`config.mk`:
```
export PLATFORM = ihp-sg13g2
export DESIGN_NAME = rv32_pipe_skid_queue
export DESIGN_NICKNAME = d
export VERILOG_FILES = /design/src/rtl/rv32_pipe_pkg.sv /design/src/rtl/rv32_sat_counter.sv /design/src/rtl/rv32_pipe_skid_queue.sv
export SDC_FILE = /design/constraint.sdc
export NUM_CORES = 1
export LEC_CHECK = 0
export BUFFER_PORTS_ARGS = -buffer_cell sg13g2_buf_4
export CAP_MARGIN = 20
export CORE_MARGIN = 22
export CORE_UTILIZATION = 50
export DETAILED_ROUTE_END_ITERATION = 8
export PLACE_DENSITY = 0.86
export SYNTH_ARGS = -nofsm -noshare
export SYNTH_HDL_FRONTEND = slang
export SYNTH_SLANG_ARGS = --single-unit
export TNS_END_PERCENT = 30
```
`constraint.sdc`:
```
create_clock -name clk -period 1.1 [get_ports clk]
set_input_delay 0.22 -clock clk [delete_from_list [all_inputs] [get_ports clk]]
set_output_delay 0.22 -clock clk [all_outputs]
set_load 0.01 [all_outputs]
```
`src/rtl/rv32_pipe_pkg.sv`:
```
// Shared types and constants for the RV32 pipeline-stage queues.
// Stage payloads are opaque to the queue; the stages pack and unpack them.
package rv32_pipe_pkg;

  // Canonical RV32 NOP: ADDI x0, x0, 0.
  localparam logic [31:0] RV32_NOP = 32'h0000_0013;

  // ID/EX stage payload.
  typedef struct packed {
    logic [31:0] code;
    logic [31:0] pc;
    logic [31:0] pc_ret;
    logic [31:0] rs1_data;
    logic [31:0] rs2_data;
    logic [5:0]  alu;
    logic [2:0]  rf;
    logic [3:0]  bshift;
    logic        pc_hlt;
    logic [1:0]  data_ctrl;
    logic        sel_rs1;
    logic        sel_rs2;
    logic        sel_rd1;
  } id_ex_pl_t;

  // EX/MEM stage payload.
  typedef struct packed {
    logic [31:0] code;
    logic [31:0] pc;
    logic [31:0] alu_res;
    logic [31:0] rs2_data;
    logic [1:0]  data_ctrl;
    logic [2:0]  rf;
    logic        sel_rd1;
  } ex_mem_pl_t;

  // Bubble value for an ID/EX queue: an ALU no-op that does not halt-advance the PC.
  localparam id_ex_pl_t ID_EX_NOP = '{
    code:      32'h0,
    pc:        32'h0,
    pc_ret:    32'h0,
    rs1_data:  32'h0,
    rs2_data:  32'h0,
    alu:       6'd7,
    rf:        3'd0,
    bshift:    4'd0,
    pc_hlt:    1'b1,
    data_ctrl: 2'b01,
    sel_rs1:   1'b0,
    sel_rs2:   1'b0,
    sel_rd1:   1'b0
  };

  // Pointer width for a circular buffer of the given depth (at least one bit).
  function automatic int unsigned ptr_width(input int unsigned depth);
    return (depth <= 1) ? 1 : $clog2(depth);
  endfunction

endpackage

```
`src/rtl/rv32_sat_counter.sv`:
```
// Saturating up-counter with synchronous clear; clear beats increment.
// Used for bubble counting here and by the performance monitor.
module rv32_sat_counter
  import rv32_pipe_pkg::*;
#(
  parameter int unsigned W = 16
) (
  input  logic         clk,
  input  logic         rst_n,
  input  logic         inc,
  input  logic         clr,
  output logic [W-1:0] cnt
);

  logic [W-1:0] cnt_q;
  logic [W-1:0] cnt_d;

  // Next count: clear, else increment unless already all-ones.
  always_comb begin
    // NOTE: default first so every path assigns cnt_d and no latch is inferred.
    cnt_d = cnt_q;
    if (clr) begin
      cnt_d = '0;
    end else if (inc && (cnt_q != '1)) begin
      cnt_d = cnt_q + W'(1);
    end
  end

  // Counter register.
  always_ff @(posedge clk or negedge rst_n) begin
    if (!rst_n) begin
      cnt_q <= '0;
    end else begin
      // NOTE: non-blocking so the flop samples the pre-edge value of cnt_d.
      cnt_q <= cnt_d;
    end
  end

  assign cnt = cnt_q;

endmodule

```
`src/rtl/rv32_pipe_skid_queue.sv`:
```
// Pipeline-stage queue: DEPTH-entry circular buffer with valid/ready on both
// sides, flush (empty), hold (bubble out, block in, keep contents) and a
// saturating bubble counter. DEPTH=1 behaves as a pass-through register whose
// in_ready follows out_ready; DEPTH>=2 drives in_ready from registers only.
module rv32_pipe_skid_queue
  import rv32_pipe_pkg::*;
#(
  parameter int unsigned       DATA_W  = 32,
  parameter int unsigned       DEPTH   = 2,
  parameter logic [DATA_W-1:0] NOP_VAL = '0,
  parameter int unsigned       CNT_W   = 16
) (
  input  logic                       clk,
  input  logic                       rst_n,
  input  logic                       flush,
  input  logic                       hold,
  input  logic                       in_valid,
  output logic                       in_ready,
  input  logic [DATA_W-1:0]          in_data,
  output logic                       out_valid,
  input  logic                       out_ready,
  output logic [DATA_W-1:0]          out_data,
  output logic [$clog2(DEPTH+1)-1:0] count,
  output logic [CNT_W-1:0]           bubble_cnt,
  input  logic                       bubble_clr
);

  localparam int unsigned PTR_W = ptr_width(DEPTH);
  localparam int unsigned OCC_W = $clog2(DEPTH + 1);

  typedef logic [PTR_W-1:0] ptr_t;
  typedef logic [OCC_W-1:0] occ_t;

  localparam ptr_t LAST_PTR = ptr_t'(DEPTH - 1);
  localparam occ_t FULL_CNT = occ_t'(DEPTH);

  logic [DATA_W-1:0] storage_q [DEPTH];
  ptr_t              rd_ptr_q, rd_ptr_d;
  ptr_t              wr_ptr_q, wr_ptr_d;
  occ_t              count_q, count_d;
  logic              not_empty;
  logic              push;
  logic              pop;
  logic              bubble_inc;

  // Advance a pointer, wrapping at DEPTH (works for non-power-of-two depths).
  function automatic ptr_t ptr_next(input ptr_t p);
    return (p == LAST_PTR) ? '0 : p + ptr_t'(1);
  endfunction

  assign not_empty = (count_q != '0);
  assign out_valid = ~hold & not_empty;
  assign out_data  = out_valid ? storage_q[rd_ptr_q] : NOP_VAL;
  assign count     = count_q;

  generate
    if (DEPTH == 1) begin : g_pass
      // Single entry can be replaced in the same cycle it drains.
      assign in_ready = ~hold & (~not_empty | out_ready);
    end else begin : g_skid
      // Registered ready: no combinational path from out_ready.
      assign in_ready = ~hold & (count_q < FULL_CNT);
    end
  endgenerate

  // Flush suppresses both transfers; the head is not consumed by a flush.
  assign push = in_valid & in_ready & ~flush;
  assign pop  = out_valid & out_ready & ~flush;

  // Next pointers and occupancy from this cycle's transfers.
  always_comb begin
    rd_ptr_d = rd_ptr_q;
    wr_ptr_d = wr_ptr_q;
    count_d  = count_q;
    if (flush) begin
      rd_ptr_d = '0;
      wr_ptr_d = '0;
      count_d  = '0;
    end else begin
      if (push) wr_ptr_d = ptr_next(wr_ptr_q);
      if (pop)  rd_ptr_d = ptr_next(rd_ptr_q);
      unique case ({push, pop})
        2'b10:   count_d = count_q + occ_t'(1);
        2'b01:   count_d = count_q - occ_t'(1);
        default: count_d = count_q;
      endcase
    end
  end

  // Pointer and occupancy registers; reset to an empty queue.
  always_ff @(posedge clk or negedge rst_n) begin
    if (!rst_n) begin
      rd_ptr_q <= '0;
      wr_ptr_q <= '0;
      count_q  <= '0;
    end else begin
      rd_ptr_q <= rd_ptr_d;
      wr_ptr_q <= wr_ptr_d;
      count_q  <= count_d;
    end
  end

  // Payload storage written at the tail on every accepted push.
  // NOTE: storage is deliberately not reset; out_data is muxed to NOP_VAL
  // whenever no entry is presented, so unwritten slots never reach the output.
  always_ff @(posedge clk) begin
    if (push) storage_q[wr_ptr_q] <= in_data;
  end

  // A bubble is a cycle where downstream could take data but none is offered;
  // flush cycles also count as bubbles.
  assign bubble_inc = flush | (out_ready & ~out_valid);

  rv32_sat_counter #(
    .W (CNT_W)
  ) u_bubble_cnt (
    .clk   (clk),
    .rst_n (rst_n),
    .inc   (bubble_inc),
    .clr   (bubble_clr),
    .cnt   (bubble_cnt)
  );

endmodule

```
`ihp-sg13g2_excerpts/config.mk`:
```
# Some lines of ihp-sg13g2/config.mk
# The design's config.mk overrides what is set with ?=.
export DONT_USE_CELLS += \
sg13g2_lgcp_1 \
sg13g2_sighold \
sg13g2_slgcp_1 \
sg13g2_dfrbp_2
export IO_PLACER_V ?= Metal2
export IO_PLACER_H ?= Metal3
export CORE_MARGIN ?= 17.5
export PLACE_DENSITY ?= 0.65
export MIN_ROUTING_LAYER    ?= Metal2
export MAX_ROUTING_LAYER    ?= Metal5
```
`ihp-sg13g2_excerpts/tech.lef`:
```
# Some lines of ihp-sg13g2/lef/sg13g2_tech.lef
LAYER Metal1
  TYPE ROUTING ;
  DIRECTION HORIZONTAL ;
  PITCH 0.42 ;
  WIDTH 0.16 ;
END Metal1
LAYER Metal2
  TYPE ROUTING ;
  DIRECTION VERTICAL ;
  PITCH 0.48 ;
  WIDTH 0.20 ;
END Metal2
LAYER Metal3
  TYPE ROUTING ;
  DIRECTION HORIZONTAL ;
  PITCH 0.42 ;
  WIDTH 0.20 ;
END Metal3
LAYER Metal4
  TYPE ROUTING ;
  DIRECTION VERTICAL ;
  PITCH 0.48 ;
  WIDTH 0.20 ;
END Metal4
LAYER Metal5
  TYPE ROUTING ;
  DIRECTION HORIZONTAL ;
  PITCH 0.42 ;
  WIDTH 0.20 ;
END Metal5
# Some lines of ihp-sg13g2/lef/sg13g2_stdcell.lef
SITE CoreSite
  CLASS CORE ;
  SIZE 0.48 BY 3.78 ;
END CoreSite
```
`ihp-sg13g2_excerpts/setRC.tcl`:
```
# Some lines of ihp-sg13g2/setRC.tcl
# Resistance in kohm and capacitance in pF, per um of wire. Final timing uses extracted values instead.
set_layer_rc -layer Metal2 -resistance 2.53519E-03 -capacitance 1.69121E-04
set_layer_rc -layer Metal3 -resistance 1.54329E-03 -capacitance 1.82832E-04
set_layer_rc -layer Metal4 -resistance 6.31424E-04 -capacitance 1.66454E-04
set_layer_rc -layer Metal5 -resistance 6.84051E-04 -capacitance 8.57431E-05
set_wire_rc -signal -resistance 2.07259E-03 -capacitance 1.73072E-04
set_wire_rc -clock -resistance 2.48603E-03 -capacitance 1.44812E-04
```
`ihp-sg13g2_excerpts/cells.lib`:
```
/* An excerpt, not the whole library; the values are those that the flow read. It holds, for a
   selection of cell families, the type with the most instances after synthesis of the first run.
   Some cells of the worst setup path after layout of the first run are included. Delay tables are
   given for some arcs of that path. Other cells, attributes and tables are omitted. */
/* ihp-sg13g2/lib/sg13g2_stdcell_typ_1p20V_25C.lib */
library (sg13g2_stdcell_typ_1p20V_25C) {
  delay_model : table_lookup;
  capacitive_load_unit (1,pf);
  leakage_power_unit : "1pW";
  time_unit : "1ns";
  voltage_unit : "1V";
  nom_temperature : 25;
  nom_voltage : 1.2;
  operating_conditions (sg13g2_stdcell_typ_1p20V_25C) {
    process : 1;
    temperature : 25;
    voltage : 1.2;
  }
  lu_table_template (TIMING_DELAY_7x7ds1) {
    variable_1 : input_net_transition;
    variable_2 : total_output_net_capacitance;
  }
  cell (sg13g2_a21oi_1) {
    area : 9.072;
    cell_leakage_power : 114.477;
    pin (Y) {
      direction : "output";
      function : "!((A1*A2)+B1)";
    }
    pin (A1) {
      direction : "input";
      capacitance : 0.00301392;
    }
    pin (A2) {
      direction : "input";
      capacitance : 0.00304949;
    }
    pin (B1) {
      direction : "input";
      capacitance : 0.00287829;
    }
  }
  cell (sg13g2_buf_8) {
    area : 23.5872;
    pin (X) {
      direction : "output";
      function : "A";
      timing () {
        related_pin : "A";
        timing_sense : positive_unate;
        timing_type : combinational;
        cell_fall (TIMING_DELAY_7x7ds1) {
          index_1 ("0.0186, 0.0966, 0.174, 0.3294, 0.6408, 1.263, 2.5074");
          index_2 ("0.001, 0.1872, 0.312, 0.5184, 0.864, 1.44, 2.4");
          values ( \
            "0.0630408, 0.128584, 0.164302, 0.222447, 0.319423, 0.480942, 0.749679", \
            "0.100198, 0.166951, 0.202729, 0.260967, 0.357986, 0.519298, 0.787991", \
            "0.124937, 0.193854, 0.229647, 0.287936, 0.384826, 0.546217, 0.814808", \
            "0.160674, 0.234479, 0.270332, 0.328381, 0.425315, 0.58644, 0.855168", \
            "0.209615, 0.292884, 0.329405, 0.386781, 0.483137, 0.643491, 0.912004", \
            "0.270826, 0.368124, 0.405768, 0.465241, 0.5607, 0.720198, 0.98756", \
            "0.347584, 0.465706, 0.509064, 0.569767, 0.666411, 0.82741, 1.09411" \
          );
        }
      }
    }
    pin (A) {
      direction : "input";
      capacitance : 0.00856578;
    }
  }
  cell (sg13g2_dfrbpq_1) {
    area : 48.9888;
    cell_leakage_power : 510.516;
    pin (Q) {
      direction : "output";
      function : "IQ";
    }
    pin (CLK) {
      direction : "input";
      capacitance : 0.00276968;
    }
    pin (D) {
      direction : "input";
      capacitance : 0.00141962;
    }
    pin (RESET_B) {
      direction : "input";
      capacitance : 0.00508666;
    }
    ff (IQ,IQN) {
      clear : "RESET_B'";
      clocked_on : "CLK";
      next_state : "D";
    }
  }
  cell (sg13g2_mux2_1) {
    area : 18.144;
    cell_leakage_power : 246.339;
    pin (X) {
      direction : "output";
      function : "(!S*A0)+(S*A1)";
    }
    pin (A0) {
      direction : "input";
      capacitance : 0.00278055;
    }
    pin (A1) {
      direction : "input";
      capacitance : 0.00288461;
    }
    pin (S) {
      direction : "input";
      capacitance : 0.00505031;
    }
  }
  cell (sg13g2_nor2_1) {
    area : 7.2576;
    cell_leakage_power : 82.9235;
    pin (Y) {
      direction : "output";
      function : "!(A+B)";
    }
    pin (A) {
      direction : "input";
      capacitance : 0.00304068;
    }
    pin (B) {
      direction : "input";
      capacitance : 0.00291906;
    }
  }
  cell (sg13g2_nor2_2) {
    area : 10.8864;
    pin (Y) {
      direction : "output";
      function : "!(A+B)";
      timing () {
        related_pin : "A";
        timing_sense : negative_unate;
        timing_type : combinational;
        cell_fall (TIMING_DELAY_7x7ds1) {
          index_1 ("0.0186, 0.0966, 0.174, 0.3294, 0.6408, 1.263, 2.5074");
          index_2 ("0.001, 0.0234, 0.039, 0.0648, 0.108, 0.18, 0.3");
          values ( \
            "0.0236448, 0.0508169, 0.0683908, 0.097183, 0.145152, 0.224997, 0.357875", \
            "0.0488899, 0.091966, 0.11369, 0.145627, 0.195128, 0.275196, 0.407952", \
            "0.0630889, 0.119788, 0.147083, 0.184969, 0.24015, 0.323685, 0.457255", \
            "0.0821447, 0.160538, 0.196736, 0.246165, 0.313683, 0.409898, 0.552432", \
            "0.107761, 0.21851, 0.269656, 0.336558, 0.427792, 0.549322, 0.718819", \
            "0.140389, 0.295625, 0.369342, 0.466302, 0.592059, 0.759088, 0.979223", \
            "0.180284, 0.392225, 0.497334, 0.637543, 0.821696, 1.05597, 1.36156" \
          );
        }
      }
    }
    pin (A) {
      direction : "input";
      capacitance : 0.00580332;
    }
    pin (B) {
      direction : "input";
      capacitance : 0.00560432;
    }
  }
}
```
* Word-level counts from Yosys, hierarchy flattened
Memory sizes are Yosys's and may differ from the RTL's. Index checks and enable logic that the tools add are counted.
Storage, ports and cells: logic and storage cells 44, bits in registers 20, output and inout port bits 52, memory bits (writable) 64, memories 1, input bits 39
Memory list:
- storage_q | depth 2, width 32, rd ports 1, clocked after Yosys merged registers in 0, write ports 1, RTL line rv32_pipe_skid_queue.sv:37 | logic [DATA_W-1:0] storage_q [DEPTH];
Cells by class: equality and inequality tests 3, reduce and logical (&&, ||, !) cells 6, order comparisons 1, add/sub/neg operators 5, mux-type cells 13, bitwise operators 11
Operators with widths (count):
- $mux W16 | 2
- $mux W32 | 1
- $add A16 B1 Y16 const B | 1
- $ne A16 B16 Y1 const B | 1
- $mux W1 | 8
- $reduce_bool A2 Y1 | 4
- $and A1 B1 Y1 | 7
- $pmux W2 S2 | 1
- $not A1 Y1 | 3
- $reduce_bool A3 Y1 | 1
- $add A1 B1 Y1 const B | 2
- $add A2 B1 Y2 const B | 1
- $eq A2 B1 Y1 const B | 1
- $eq A2 B2 Y1 const B | 1
- $lt A2 B2 Y1 const B | 1
- $mux W2 | 1
- $sub A2 B1 Y2 const B | 1
- $logic_and A1 B1 Y1 | 1
- $or A1 B1 Y1 | 1

* Depth between registers and ports, before layout
Gate-level depths: netlist of the first run.
word-level depth 8, mapped depth 6, depth with buffers taken out 4

* Modules after synthesis
Synthesis of the first run repeated with hierarchy kept, for this count alone.
Second synthesis, totals: cells, all modules 365, area total of the unflattened synthesis 7368.3 sq um
Modules (own cells, without submodules):
- rv32_pipe_skid_queue | times used 1, sequential area each 3331.2 sq um, area each 5902.2 sq um, cells an instance 276
- rv32_sat_counter | times used 1, sequential area each 783.8 sq um, area each 1466.0 sq um, cells an instance 89

* Worst setup path before layout of the first run
No wires, ideal clock.
path kind input port to flip-flop, start point input hold, end point memory storage_q[0][0], stages on the path 6, path buffers 2, arrival time 1.072 ns, required time 0.978 ns, path slack -0.093 ns, cells stage by stage buf_8 -> nor2_1 -> nand2_1 -> nor3_2 -> buf_8 -> mux2_1
On the way: longest elaborated chain between the ends 6
Ends and longest elaborated chain:
- start: declaration | RTL line rv32_pipe_skid_queue.sv:16 | input logic hold,
- $not A1 Y1 | RTL line rv32_pipe_skid_queue.sv:62 | assign in_ready = ~hold & (count_q < FULL_CNT);
- $and A1 B1 Y1 | RTL line rv32_pipe_skid_queue.sv:62
- via in_ready | RTL line rv32_pipe_skid_queue.sv:18 | output logic in_ready,
- $and A1 B1 Y1 (2 in a row) | RTL line rv32_pipe_skid_queue.sv:67 | assign push = in_valid & in_ready & ~flush;
- $mux W1 | RTL line rv32_pipe_skid_queue.sv:107 | if (push) storage_q[wr_ptr_q] <= in_data;
- $mux W1 (implied by the code) | RTL line rv32_pipe_skid_queue.sv:107
- end: declaration | RTL line rv32_pipe_skid_queue.sv:37
The timed path passes the listed nets, and every way through them passes these cells.

* Worst setup path after layout of the first run
start point register count_q[0], in the netlist count[0], end point output out_data[13]
On the way: longest elaborated chain between the ends 3
Ends and longest elaborated chain:
- start: declaration | RTL line rv32_pipe_skid_queue.sv:40 | occ_t count_q, count_d;
- start signal: assignment | RTL line rv32_pipe_skid_queue.sv:99 | count_q <= count_d;
- $reduce_bool A2 Y1 | RTL line rv32_pipe_skid_queue.sv:51 | assign not_empty = (count_q != '0);
- $and A1 B1 Y1 | RTL line rv32_pipe_skid_queue.sv:52 | assign out_valid = ~hold & not_empty;
- $mux W32 | RTL line rv32_pipe_skid_queue.sv:53 | assign out_data = out_valid ? storage_q[rd_ptr_q] : NOP_VAL;
- end: declaration | RTL line rv32_pipe_skid_queue.sv:22 | output logic [DATA_W-1:0] out_data,
Every way passes these cells.

* Use of the excerpt's cells after synthesis of the first run
Cells by type:
- dfrbpq_1 | count 84, total area 4115.1 sq um
- mux2_1 | count 68, total area 1233.8 sq um
- nor2_1 | count 47, total area 341.1 sq um
- a21oi_1 | count 43, total area 390.1 sq um
- buf_8 | count 4, total area 94.3 sq um
- other types (24) | count 140, total area 1299.0 sq um
- all cells | count 386, total area 7473.4 sq um

* Worst setup path after layout of the first run, arc by arc
Extracted parasitics: loads include the wires, and delays are computed at the effective capacitance, not at the whole load.
Launch: path kind flip-flop to output port, clock arrival at the launching flip-flop 0.3364 ns
Arcs:
- dfrbpq_2 | timing arc CLK -> Q, edge in and out rise -> rise, input wire delay 0.0000 ns, input transition 0.0352 ns, fanout 2, load capacitance 0.0129 pF, cell delay 0.1940 ns, output arrival 0.5304 ns
- nor2_2 | timing arc A -> Y, edge in and out rise -> fall, input wire delay 0.0002 ns, input transition 0.0398 ns, fanout 2, load capacitance 0.0060 pF, cell delay 0.0375 ns, output arrival 0.5681 ns
- or2_2 | timing arc B -> X, edge in and out fall -> fall, input wire delay 0.0000 ns, input transition 0.0240 ns, fanout 2, load capacitance 0.0244 pF, cell delay 0.1565 ns, output arrival 0.7247 ns
- buf_8 | timing arc A -> X, edge in and out fall -> fall, input wire delay 0.0002 ns, input transition 0.0638 ns, fanout 7, load capacitance 0.0674 pF, cell delay 0.1076 ns, output arrival 0.8325 ns
- buf_16 | timing arc A -> X, edge in and out fall -> fall, input wire delay 0.0015 ns, input transition 0.0406 ns, fanout 8, load capacitance 0.0558 pF, cell delay 0.0830 ns, output arrival 0.9170 ns
- nor2_2 | timing arc B -> Y, edge in and out fall -> rise, input wire delay 0.0014 ns, input transition 0.0265 ns, fanout 1, load capacitance 0.0132 pF, cell delay 0.0709 ns, output arrival 0.9894 ns
- buf_8 | timing arc A -> X, edge in and out rise -> rise, input wire delay 0.0002 ns, input transition 0.0740 ns, fanout 1, load capacitance 0.0147 pF, cell delay 0.0881 ns, output arrival 1.0777 ns
At the end point: arrival time 1.0780 ns, required time 0.8800 ns, path slack -0.1980 ns

==> results of run 1 <==
==> per-layer routing <==
layer	GRT usage, %	vias to the layer above	wire length [um]
Metal1	-	1798	-
Metal2	20.8	1572	9140
Metal3	11.5	97	6500
Metal4	0.260	0	568
Metal5	0	-	0
==> stage by stage <==
| stage | power, uW | setup WS [ps] |
|---|---|---|
| floorplan | 5790 | -30.1 |
| global placement | 6120 | -57.2 |
| detailed placement | 6200 | -47.4 |
| CTS | 8310 | -215 |
| global route | 8680 | -280 |
| finish | 8370 | -198 |
==> report_power, final <==
part	internal (uW)	switching (uW)
combinational	722	462
sequential	4950	229
clock	1160	849
==> path summary, 6_finish.rpt <==
kind / endpoint / startpoint / slack [ps]
max: out_data[13] / count[0] / -200
min: u_bubble_cnt.cnt[1] / bubble_clr / 30
max reg2reg: u_bubble_cnt.cnt[13] / count[0] / -30
min reg2reg: u_bubble_cnt.cnt[6] / u_bubble_cnt.cnt[6] / 300
max in group asynchronous: wr_ptr_q / rst_n / 690
min in group asynchronous: u_bubble_cnt.cnt[8] / rst_n / 80
==> area by class of cell <==
type | instances | area share [%]
Tie cell | 64 | 4.27
Timing Repair Buffer | 161 | 23.3
Inverter | 12 | 0.650
Clock inverter | 12 | 0.600
Clock buffer | 20 | 3.80
Multi-Input combinational cell | 264 | 29.4
Sequential cell | 84 | 37.9
==> critical path: stages, from the launching register on <==
cell      delay (ps)
dfrbpq_2         190
nor2_2            40
or2_2            160
buf_8            110
buf_16            80
nor2_2            70
buf_8             90
==> cells in the final DEF, fill, tap and decap left out, types with 14 or more instances in the layout <==
master | synthesis | routed
buf_4 | 1 | 67
nor3_1 | 15 | 14
inv_1 | 12 | 23
nor2_2 | 0 | 32
dfrbpq_1 | 84 | 77
a21oi_1 | 43 | 39
buf_1 | 16 | 35
nor2_1 | 47 | 15
mux2_1 | 68 | 68
buf_2 | 4 | 14
buf_8 | 4 | 62
tiehi | 1 | 64
nor2b_1 | 35 | 35
==> kinds of logic after synthesis <==
family / after synthesis
AOI/OAI and AO/OA: 58
xor gates and xnor gates: 2
buffers and inverters: 37
DFF: 84
muxes: 68
other: 1
and+or+nand+nor: 136
==> repair_timing <==
item	CTS	global route
setup buffers	5	1
pin swaps	25	19
hold buffers	0	0
endpoints found under the setup margin	38	106
gates resized for setup	69	50
==> sequential cells by signal (all words and copies together), names as in the netlist <==
name and flops:
storage_q 64, u_bubble_cnt.cnt 16, count 2, rd_ptr_q 1
wr_ptr_q 1
==> key figures, run 1 <==
Run status
  – Outcome: finished with violations
  – Violated checks: max-fanout violations, negative setup slack

Global routing
  – Overflow left after global routing: 0
  – Pin count of the biggest net entering global routing: 17
  – Via count of the first global-routing pass: 3626
  – Global-route wire length before repair: 24.9 mm
  – Initial antenna violation count: 0
  – All-layer global routing usage: 7.86%

Setup path
  – Critical Path Start Type: flip-flop
  – Required time of the worst setup path: 880 ps
  – Path depth of the worst reg2reg path: 7
  – Data arrival time of the critical path: 1080 ps
  – Worst setup path class: flip-flop to output port
  – Largest fanout on the critical path: 8
  – Category of the worst setup path capture point: output port

Floorplanning
  – Core area: 0.0147 mm^2
  – Die Height: 166 um
  – I/O pin count: 91
  – # Taps: 0
  – Core Rows: 32
  – Width of the die: 166 um
  – Effective utilization at floorplan: 50.7%
  – Die area: 0.0276 mm^2

Place
  – Final RePlAce weighted congestion: 0.548
  – HPWL after detailed placement: 12.1 mm
  – Port Buffers: 90
  – Cell Count Post-Placement: 579
  – DP Area: 0.00961 mm^2

Layout
  – Fraction of the core area covered by cells at the end of the flow: 73.8%
  – Post-Layout Cell Count: 617
  – Share of final-layout standard cells stronger than drive strength 1: 32.6%
  – Antenna diodes: 0
  – Final layout net count: 643
  – Total area of multi-input combinational cells: 0.00320 mm^2
  – Final standard cell area without fillers: 0.0109 mm^2
  – Area added between synthesis and finish: 45.6%
  – Filler cell count in the final layout: 584
  – Sequential cell area: 0.00413 mm^2

Clock network
  – Clock latency on the worst-skew pair: 340 ps
  – Number of clock sinks: 84
  – Largest buffer count on any clock path: 2
  – H-Tree Depth: 4
  – Number of clock buffers inserted by TritonCTS: 17
  – Worst-path clk slew: 40 ps
  – Clock tree from TritonCTS: built
  – Root buffer selected by CTS: buf_4

Logic synthesis
  – Largest cells by area after synthesis: dfrbpq_1 (55%), mux2_1 (17%), a21oi_1 (5.2%), nor2_1 (4.6%), nor2b_1 (4.2%)
  – Portion of synthesized cell area occupied by the leading cell type: 55.1%
  – Top_reg_cell synth: dfrbpq_1
  – YS warnings: 1
  – Average size of a mapped cell: 19.4 um^2
  – Leading area contributor after synthesis: dfrbpq_1
  – Synthesized-area fraction occupied by ao, oa, aoi and oai cells: 7.60%
  – Leading cell type by number of instances after synthesis: dfrbpq_1
  – Register bit total from synthesis: 84
  – Area of the mapped netlist: 0.00747 mm^2
  – Xor and xnor fraction of the mapped netlist area: 0.388%
  – Dominant combinational cell family by area after synthesis: multiplexers
  – Instance count of the mapped netlist: 386
  – Portion of netlist area occupied by mux cells: 16.5%
  – Sequential cell area fraction in the yosys report: 55.1%
  – Fraction of the mapped netlist area in simple logic gates: 16.0%
  – Number of different library cells in the post-synthesis netlist: 29
  – Top cell types by occurrence after synthesis: dfrbpq_1 (84), mux2_1 (68), nor2_1 (47), a21oi_1 (43), nor2b_1 (35)

STA
  – Number of max-fanout violations in the final report: 1
  – Crit path setup slack, layout: -198 ps
  – Worst Max-Slew Pin Slew: 264 ps
  – Highest Clock Rate: 770 MHz
  – Smallest hold slack: 27.8 ps
  – Period Utilization, post-route: 118%
  – Final hold violation count: 0
  – Setup TNS Final: -5850 ps
  – Unrepaired setup endpoints after global routing: yes
  – Time the worst path needs with I/O delays and setup: 1300 ps
  – Headroom to the max-slew limit: 89.5%
  – Fin Clk Skew: 7.92 ps
  – Final Max Slew Viols: 0
  – Total of endpoints with negative setup slack in the final report: 37

Worst hold path
  – Number of instances on the worst hold path: 2
  – Hold Path Class: primary input to flip-flop

Power and ir drop
  – Leakage power total: 0.354 uW
  – Power per cell area: 769 mW/mm^2
  – Worst IR Drop VDD: 12.3 mV

Routing
  – Overall via count from detail_route: 3467
  – Routed wirelength normalized by instance count: 26.3 um
  – DRT antenna net count: 0
  – DR pass1 iterations: 4
  – Final wirelength: 16.2 mm
  – Vias per std cell: 5.62
  – DRC Markers: 0
  – DRC violation total after the first TritonRoute iteration: 209

Flow run
  – Max-cap viol count: 0
Power figures use the tool's default switching activity.
==> inputs of run 2 (changes only) <==
- CELL_PAD_IN_SITES_DETAIL_PLACEMENT: default -> 0
- CELL_PAD_IN_SITES_GLOBAL_PLACEMENT: default -> 1
- CORE_MARGIN: 22 -> default
- CORE_UTILIZATION: 50 -> 40
- PLACE_DENSITY: 0.86 -> 0.85
==> key figures, run 2 (synthesized netlist as in run 1, its figures left out) <==
Routing
  – DR pass1 iterations: 4
  – DRC Markers: 0
  – Overall via count from detail_route: 3312
  – Final wirelength: 14.8 mm
  – Wire length on Metal2: 7.92 mm
  – DRC violation total after the first TritonRoute iteration: 124
  – DRT antenna net count: 0
  – Metal4 wirelength from detailed routing: 210 um
  – Wire length on Metal3: 6.65 mm
  – Vias per std cell: 5.40
  – Routed wirelength normalized by instance count: 24.1 um

Power and ir drop
  – Leakage power total: 0.546 uW
  – Worst IR Drop VDD: 14.0 mV
  – Power per cell area: 763 mW/mm^2

Flow run
  – Max-cap viol count: 0

Run status
  – Violated checks: max-fanout violations, negative setup slack
  – Outcome: finished with violations

Global routing
  – Global-route wire length before repair: 23.9 mm
  – All-layer global routing usage: 7.04%
  – Pin count of the biggest net entering global routing: 17
  – Initial antenna violation count: 0
  – Via count of the first global-routing pass: 3679
  – Overflow left after global routing: 0

Worst hold path
  – Number of instances on the worst hold path: 2
  – Sink of the worst hold path: count[0]
  – Hold Path Class: primary input to flip-flop
  – Hold Path Origin: flush

Layout
  – Total area of multi-input combinational cells: 0.00324 mm^2
  – Sequential cell area: 0.00413 mm^2
  – Area added between synthesis and finish: 45.4%
  – Post-Layout Cell Count: 613
  – Most common library cell in the layout ignoring fill and taps: dfrbpq_1
  – Final layout net count: 639
  – Flip-flop count of the largest register, all copies and words added: 64
  – Filler cell count in the final layout: 910
  – Antenna diodes: 0
  – Biggest register: storage_q
  – Share of final-layout standard cells stronger than drive strength 1: 34.6%
  – Most frequent cells in the layout: dfrbpq_1 (77), buf_4 (69), mux2_1 (68), tiehi (64), buf_8 (62)

Clock network
  – Number of clock buffers inserted by TritonCTS: 17
  – Number of clock sinks: 84
  – Largest buffer count on any clock path: 2
  – H-Tree Depth: 4
  – Clock tree from TritonCTS: built
  – Root buffer selected by CTS: buf_4
  – Worst-path clk slew: 40 ps
  – Clock latency on the worst-skew pair: 330 ps

STA
  – Final hold violation count: 0
  – Final Max Slew Viols: 0
  – Worst Max-Slew Pin Slew: 220 ps
  – Fin Clk Skew: 2.59 ps
  – Highest Clock Rate: 784 MHz
  – Period Utilization, post-route: 116%
  – Number of max-fanout violations in the final report: 1
  – Total of endpoints with negative setup slack in the final report: 33
  – Unrepaired setup endpoints after global routing: yes
  – Crit path setup slack, layout: -176 ps
  – Time the worst path needs with I/O delays and setup: 1280 ps
  – Headroom to the max-slew limit: 91.2%
  – Smallest hold slack: 45.2 ps

Floorplanning
  – Die Height: 172 um
  – Width of the die: 172 um
  – Effective utilization at floorplan: 41.4%
  – Die area: 0.0295 mm^2
  – # Taps: 0
  – I/O pin count: 91
  – Core Rows: 35
  – Core area: 0.0180 mm^2

Setup path
  – Worst setup path class: flip-flop to output port
  – FF-to-FF setup slack: 0 ps
  – Critical Path Start Type: flip-flop
  – Critical path startpoint: count[0]
  – Largest fanout on the critical path: 8
  – Path depth of the worst reg2reg path: 6
  – Slowest cell on the critical path: dfrbpq_2
  – Required time of the worst setup path: 880 ps
  – Max incr delay on CP: 190 ps
  – Category of the worst setup path capture point: output port
  – Reg-to-reg endpoint: u_bubble_cnt.cnt[2]
  – Reg2reg start: u_bubble_cnt.cnt[10]
  – Data arrival time of the critical path: 1060 ps
  – Crit path cell chain: nor2_2, or2_2, buf_8, buf_16, nor2_2, buf_8

Place
  – Port Buffers: 90
  – Final RePlAce weighted congestion: 0.507
  – Cell Count Post-Placement: 575
  – HPWL after detailed placement: 11.2 mm
==> run 2: cell count changes in the layout (fill, tap and decap cells not counted), sizes merged <==
| cell | previous run | this run |
|---|---|---|
| buf | 181 | 177 |
==> run 2: area by class of cell <==
cell class | count | share of cell area [%]
Inverter | 12 | 0.601
Multi-Input combinational cell | 264 | 29.8
Sequential cell | 84 | 38.0
Clock buffer | 20 | 3.81
Timing Repair Buffer | 157 | 22.9
Tie cell | 64 | 4.27
Clock inverter | 12 | 0.601
==> run 2: stage by stage <==
step           setup slack (ps)  instance area (um^2)  TNS [ps]  utilization [%]  power, uW
2_1_floorplan             -30.1                  7970      -471                -       5790
3_3_place_gp              -22.3                  9650      -283             53.5       6140
3_5_place_dp              -29.2                  9650      -375             53.5       6180
4_1_cts                    -211                 10600     -6680             58.8       8300
5_1_grt                    -265                 10900     -9600             60.3       8660
6_report                   -176                 10900     -5010             60.3       8290
==> run 2: critical path, delay by kind of cell, from the launching register on <==
kind                   cells  cell delay (ps)
buffers and inverters      3              270
flip-flops                 1              190
AND/OR/NAND/NOR            3              260
==> run 2: how the worst max path moves through the flow <==
stage	end	depth (start not counted)	slack, ps
after floorplan	u_bubble_cnt.cnt[13]	5	-30
after global placement	storage_q[1][13]	6	-20
after detailed placement	storage_q[1][11]	6	-30
after CTS	out_data[17]	6	-210
after global routing	out_data[17]	6	-270
final	out_data[23]	6	-180
==> run 2: report_power, final <==
part	internal [uW]	total (uW)	switching [uW]
registers	4950	5150	209
logic	723	1150	424
clock network	1160	1990	826
total	6830	8290	1460
==> run 2: repair_timing <==
| action | CTS | global route |
|---|---|---|
| pin swaps | 23 | 18 |
| setup buffers | 6 | 1 |
| setup endpoints to repair | 35 | 103 |
| hold buffers | 0 | 0 |
| gates resized for setup | 65 | 46 |
| gates cloned | 0 | 0 |
==> run 2: routing by layer <==
metal | GRT usage [%] | part of all wire (%)
Metal2 | 17.2 | 54
Metal4 | 0 | 1.4
Metal5 | 0 | 0
Metal3 | 11.5 | 45
==> inputs of run 3 (changes only) <==
- CORE_UTILIZATION: 40 -> 45
- CTS_CLUSTER_SIZE: default -> 7
- PLACE_DENSITY: 0.85 -> 0.9
- clock period: 1.1 -> 1.33 ns (I/O delays scaled with it)
==> key figures, run 3 (synthesized netlist as in run 1, its figures left out) <==
Global routing
  – Initial antenna violation count: 0
  – Overflow left after global routing: 0
  – Pin count of the biggest net entering global routing: 17
  – Global-route wire length before repair: 22.4 mm
  – Via count of the first global-routing pass: 3445
  – All-layer global routing usage: 7.40%

Clock network
  – Number of clock buffers inserted by TritonCTS: 17
  – H-Tree Depth: 4
  – Clock latency on the worst-skew pair: 330 ps
  – Root buffer selected by CTS: buf_4
  – Worst-path clk slew: 30 ps
  – Number of clock sinks: 84
  – Clock tree from TritonCTS: built
  – Hold buffers post-CTS: 0
  – Largest buffer count on any clock path: 2

STA
  – Period Utilization, post-route: 99.9%
  – Worst Max-Slew Pin Slew: 242 ps
  – Number of max-fanout violations in the final report: 1
  – Crit path setup slack, layout: 1.38 ps
  – Final Max Slew Viols: 0
  – Time the worst path needs with I/O delays and setup: 1330 ps
  – Total of endpoints with negative setup slack in the final report: 0
  – Setup TNS Final: 0 ps
  – Highest Clock Rate: 753 MHz
  – Fin Clk Skew: 2.53 ps
  – Headroom to the max-slew limit: 90.3%
  – Unrepaired setup endpoints after global routing: yes
  – Final hold violation count: 0

Routing
  – Overall via count from detail_route: 3215
  – Metal4 wirelength from detailed routing: 115 um
  – DRT antenna net count: 0
  – DRC violation total after the first TritonRoute iteration: 122
  – Routed wirelength normalized by instance count: 23.7 um
  – DR pass1 iterations: 4
  – Vias per std cell: 5.39
  – Wire length on Metal2: 7.84 mm
  – Final wirelength: 14.1 mm
  – Wire length on Metal3: 6.16 mm
  – DRC Markers: 0

Setup path
  – Category of the worst setup path capture point: output port
  – Crit path cell chain: nor2_2, or2_1, buf_8, buf_8, nor2_2, buf_8
  – Required time of the worst setup path: 1060 ps
  – Slowest cell on the critical path: dfrbpq_2
  – Max incr delay on CP: 200 ps
  – Most frequent cell on the critical path: buf_8
  – Largest fanout on the critical path: 7
  – Path depth of the worst reg2reg path: 8
  – Critical Path Start Type: flip-flop
  – Data arrival time of the critical path: 1060 ps
  – Worst setup path class: flip-flop to output port

Floorplanning
  – Die area: 0.0269 mm^2
  – # Taps: 0
  – Die Height: 164 um
  – I/O pin count: 91
  – Core Rows: 33
  – Effective utilization at floorplan: 46.7%
  – Width of the die: 164 um
  – Core area: 0.0160 mm^2

Flow run
  – Max-cap viol count: 0

Layout
  – Sequential cell area: 0.00412 mm^2
  – Most common library cell in the layout ignoring fill and taps: buf_4
  – Antenna diodes: 0
  – Filler cell count in the final layout: 795
  – Biggest register: storage_q
  – Share of final-layout standard cells stronger than drive strength 1: 30.0%
  – Flip-flop count of the largest register, all copies and words added: 64
  – Area added between synthesis and finish: 38.7%
  – Post-Layout Cell Count: 596
  – Total area of multi-input combinational cells: 0.00318 mm^2
  – Fraction of the core area covered by cells at the end of the flow: 64.8%
  – Final standard cell area without fillers: 0.0104 mm^2
  – Most frequent cells in the layout: buf_4 (86), dfrbpq_1 (81), mux2_1 (68), tiehi (64)
  – Final layout net count: 625

Worst hold path
  – Hold Path Class: primary input to flip-flop
  – Number of instances on the worst hold path: 2

Place
  – Final RePlAce weighted congestion: 0.502
  – Port Buffers: 90
  – Post-placement setup slack: 30.2 ps
  – DP Area: 0.00936 mm^2
  – Cell Count Post-Placement: 560
  – HPWL after detailed placement: 11.1 mm

Power and ir drop
  – Worst IR Drop VDD: 10.6 mV
  – Power per cell area: 652 mW/mm^2
  – Leakage power total: 0.430 uW

Run status
  – Violated checks: max-fanout violations
  – Outcome: finished with violations
run 3: metal layers:
metal	vias up	GRT usage, %	part of all wire, %
Metal5	-	0	0
Metal4	0	0	0.81
Metal3	26	11.7	44
Metal2	1437	18.6	56
Metal1	1752	-	-
run 3: final cells by class:
type | count | share of cell area (%)
Timing Repair Buffer | 143 | 20.0
Multi-Input combinational cell | 264 | 30.7
Clock inverter | 12 | 0.630
Clock buffer | 17 | 3.78
Sequential cell | 84 | 39.8
Tie cell | 64 | 4.48
Inverter | 12 | 0.630
run 3: path summary, 6_finish.rpt:
check / from / end / slack [ps]
worst min register to register: u_bubble_cnt.cnt[6] / u_bubble_cnt.cnt[6] / 320
worst min-delay path: bubble_clr / u_bubble_cnt.cnt[7] / 90
min in group asynchronous: rst_n / u_bubble_cnt.cnt[0] / 130
worst max register to register: count[0] / u_bubble_cnt.cnt[9] / 110
worst max-delay path: count[0] / out_data[21] / 1
max in group asynchronous: rst_n / u_bubble_cnt.cnt[11] / 900
run 3: power by group:
part / total [uW] / switching, uW / internal [uW]
Clock: 1590 / 654 / 933
Combinational: 898 / 340 / 559
Sequential: 4270 / 176 / 4090
run 3: critical path: cells and delay by family (launching register included):
kind                   cells  cell delay (ps)
and+or+nand+nor            3              250
buffers and inverters      3              280
DFF                        1              200
run 3: metrics by stage:
step,power (uW),hold slack [ps]
finish,6750,89.3
global route,7030,66.9
CTS,6770,79.0
detailed placement,5090,307
global placement,5050,299
floorplan,4790,297
run 3: what timing repair did:
action                     in CTS  in global routing
hold endpoints to repair        0                  0
gates resized for setup        69                 21
setup buffers                   4                  3
pin swaps                      13                  3
setup endpoints to repair      33                 59
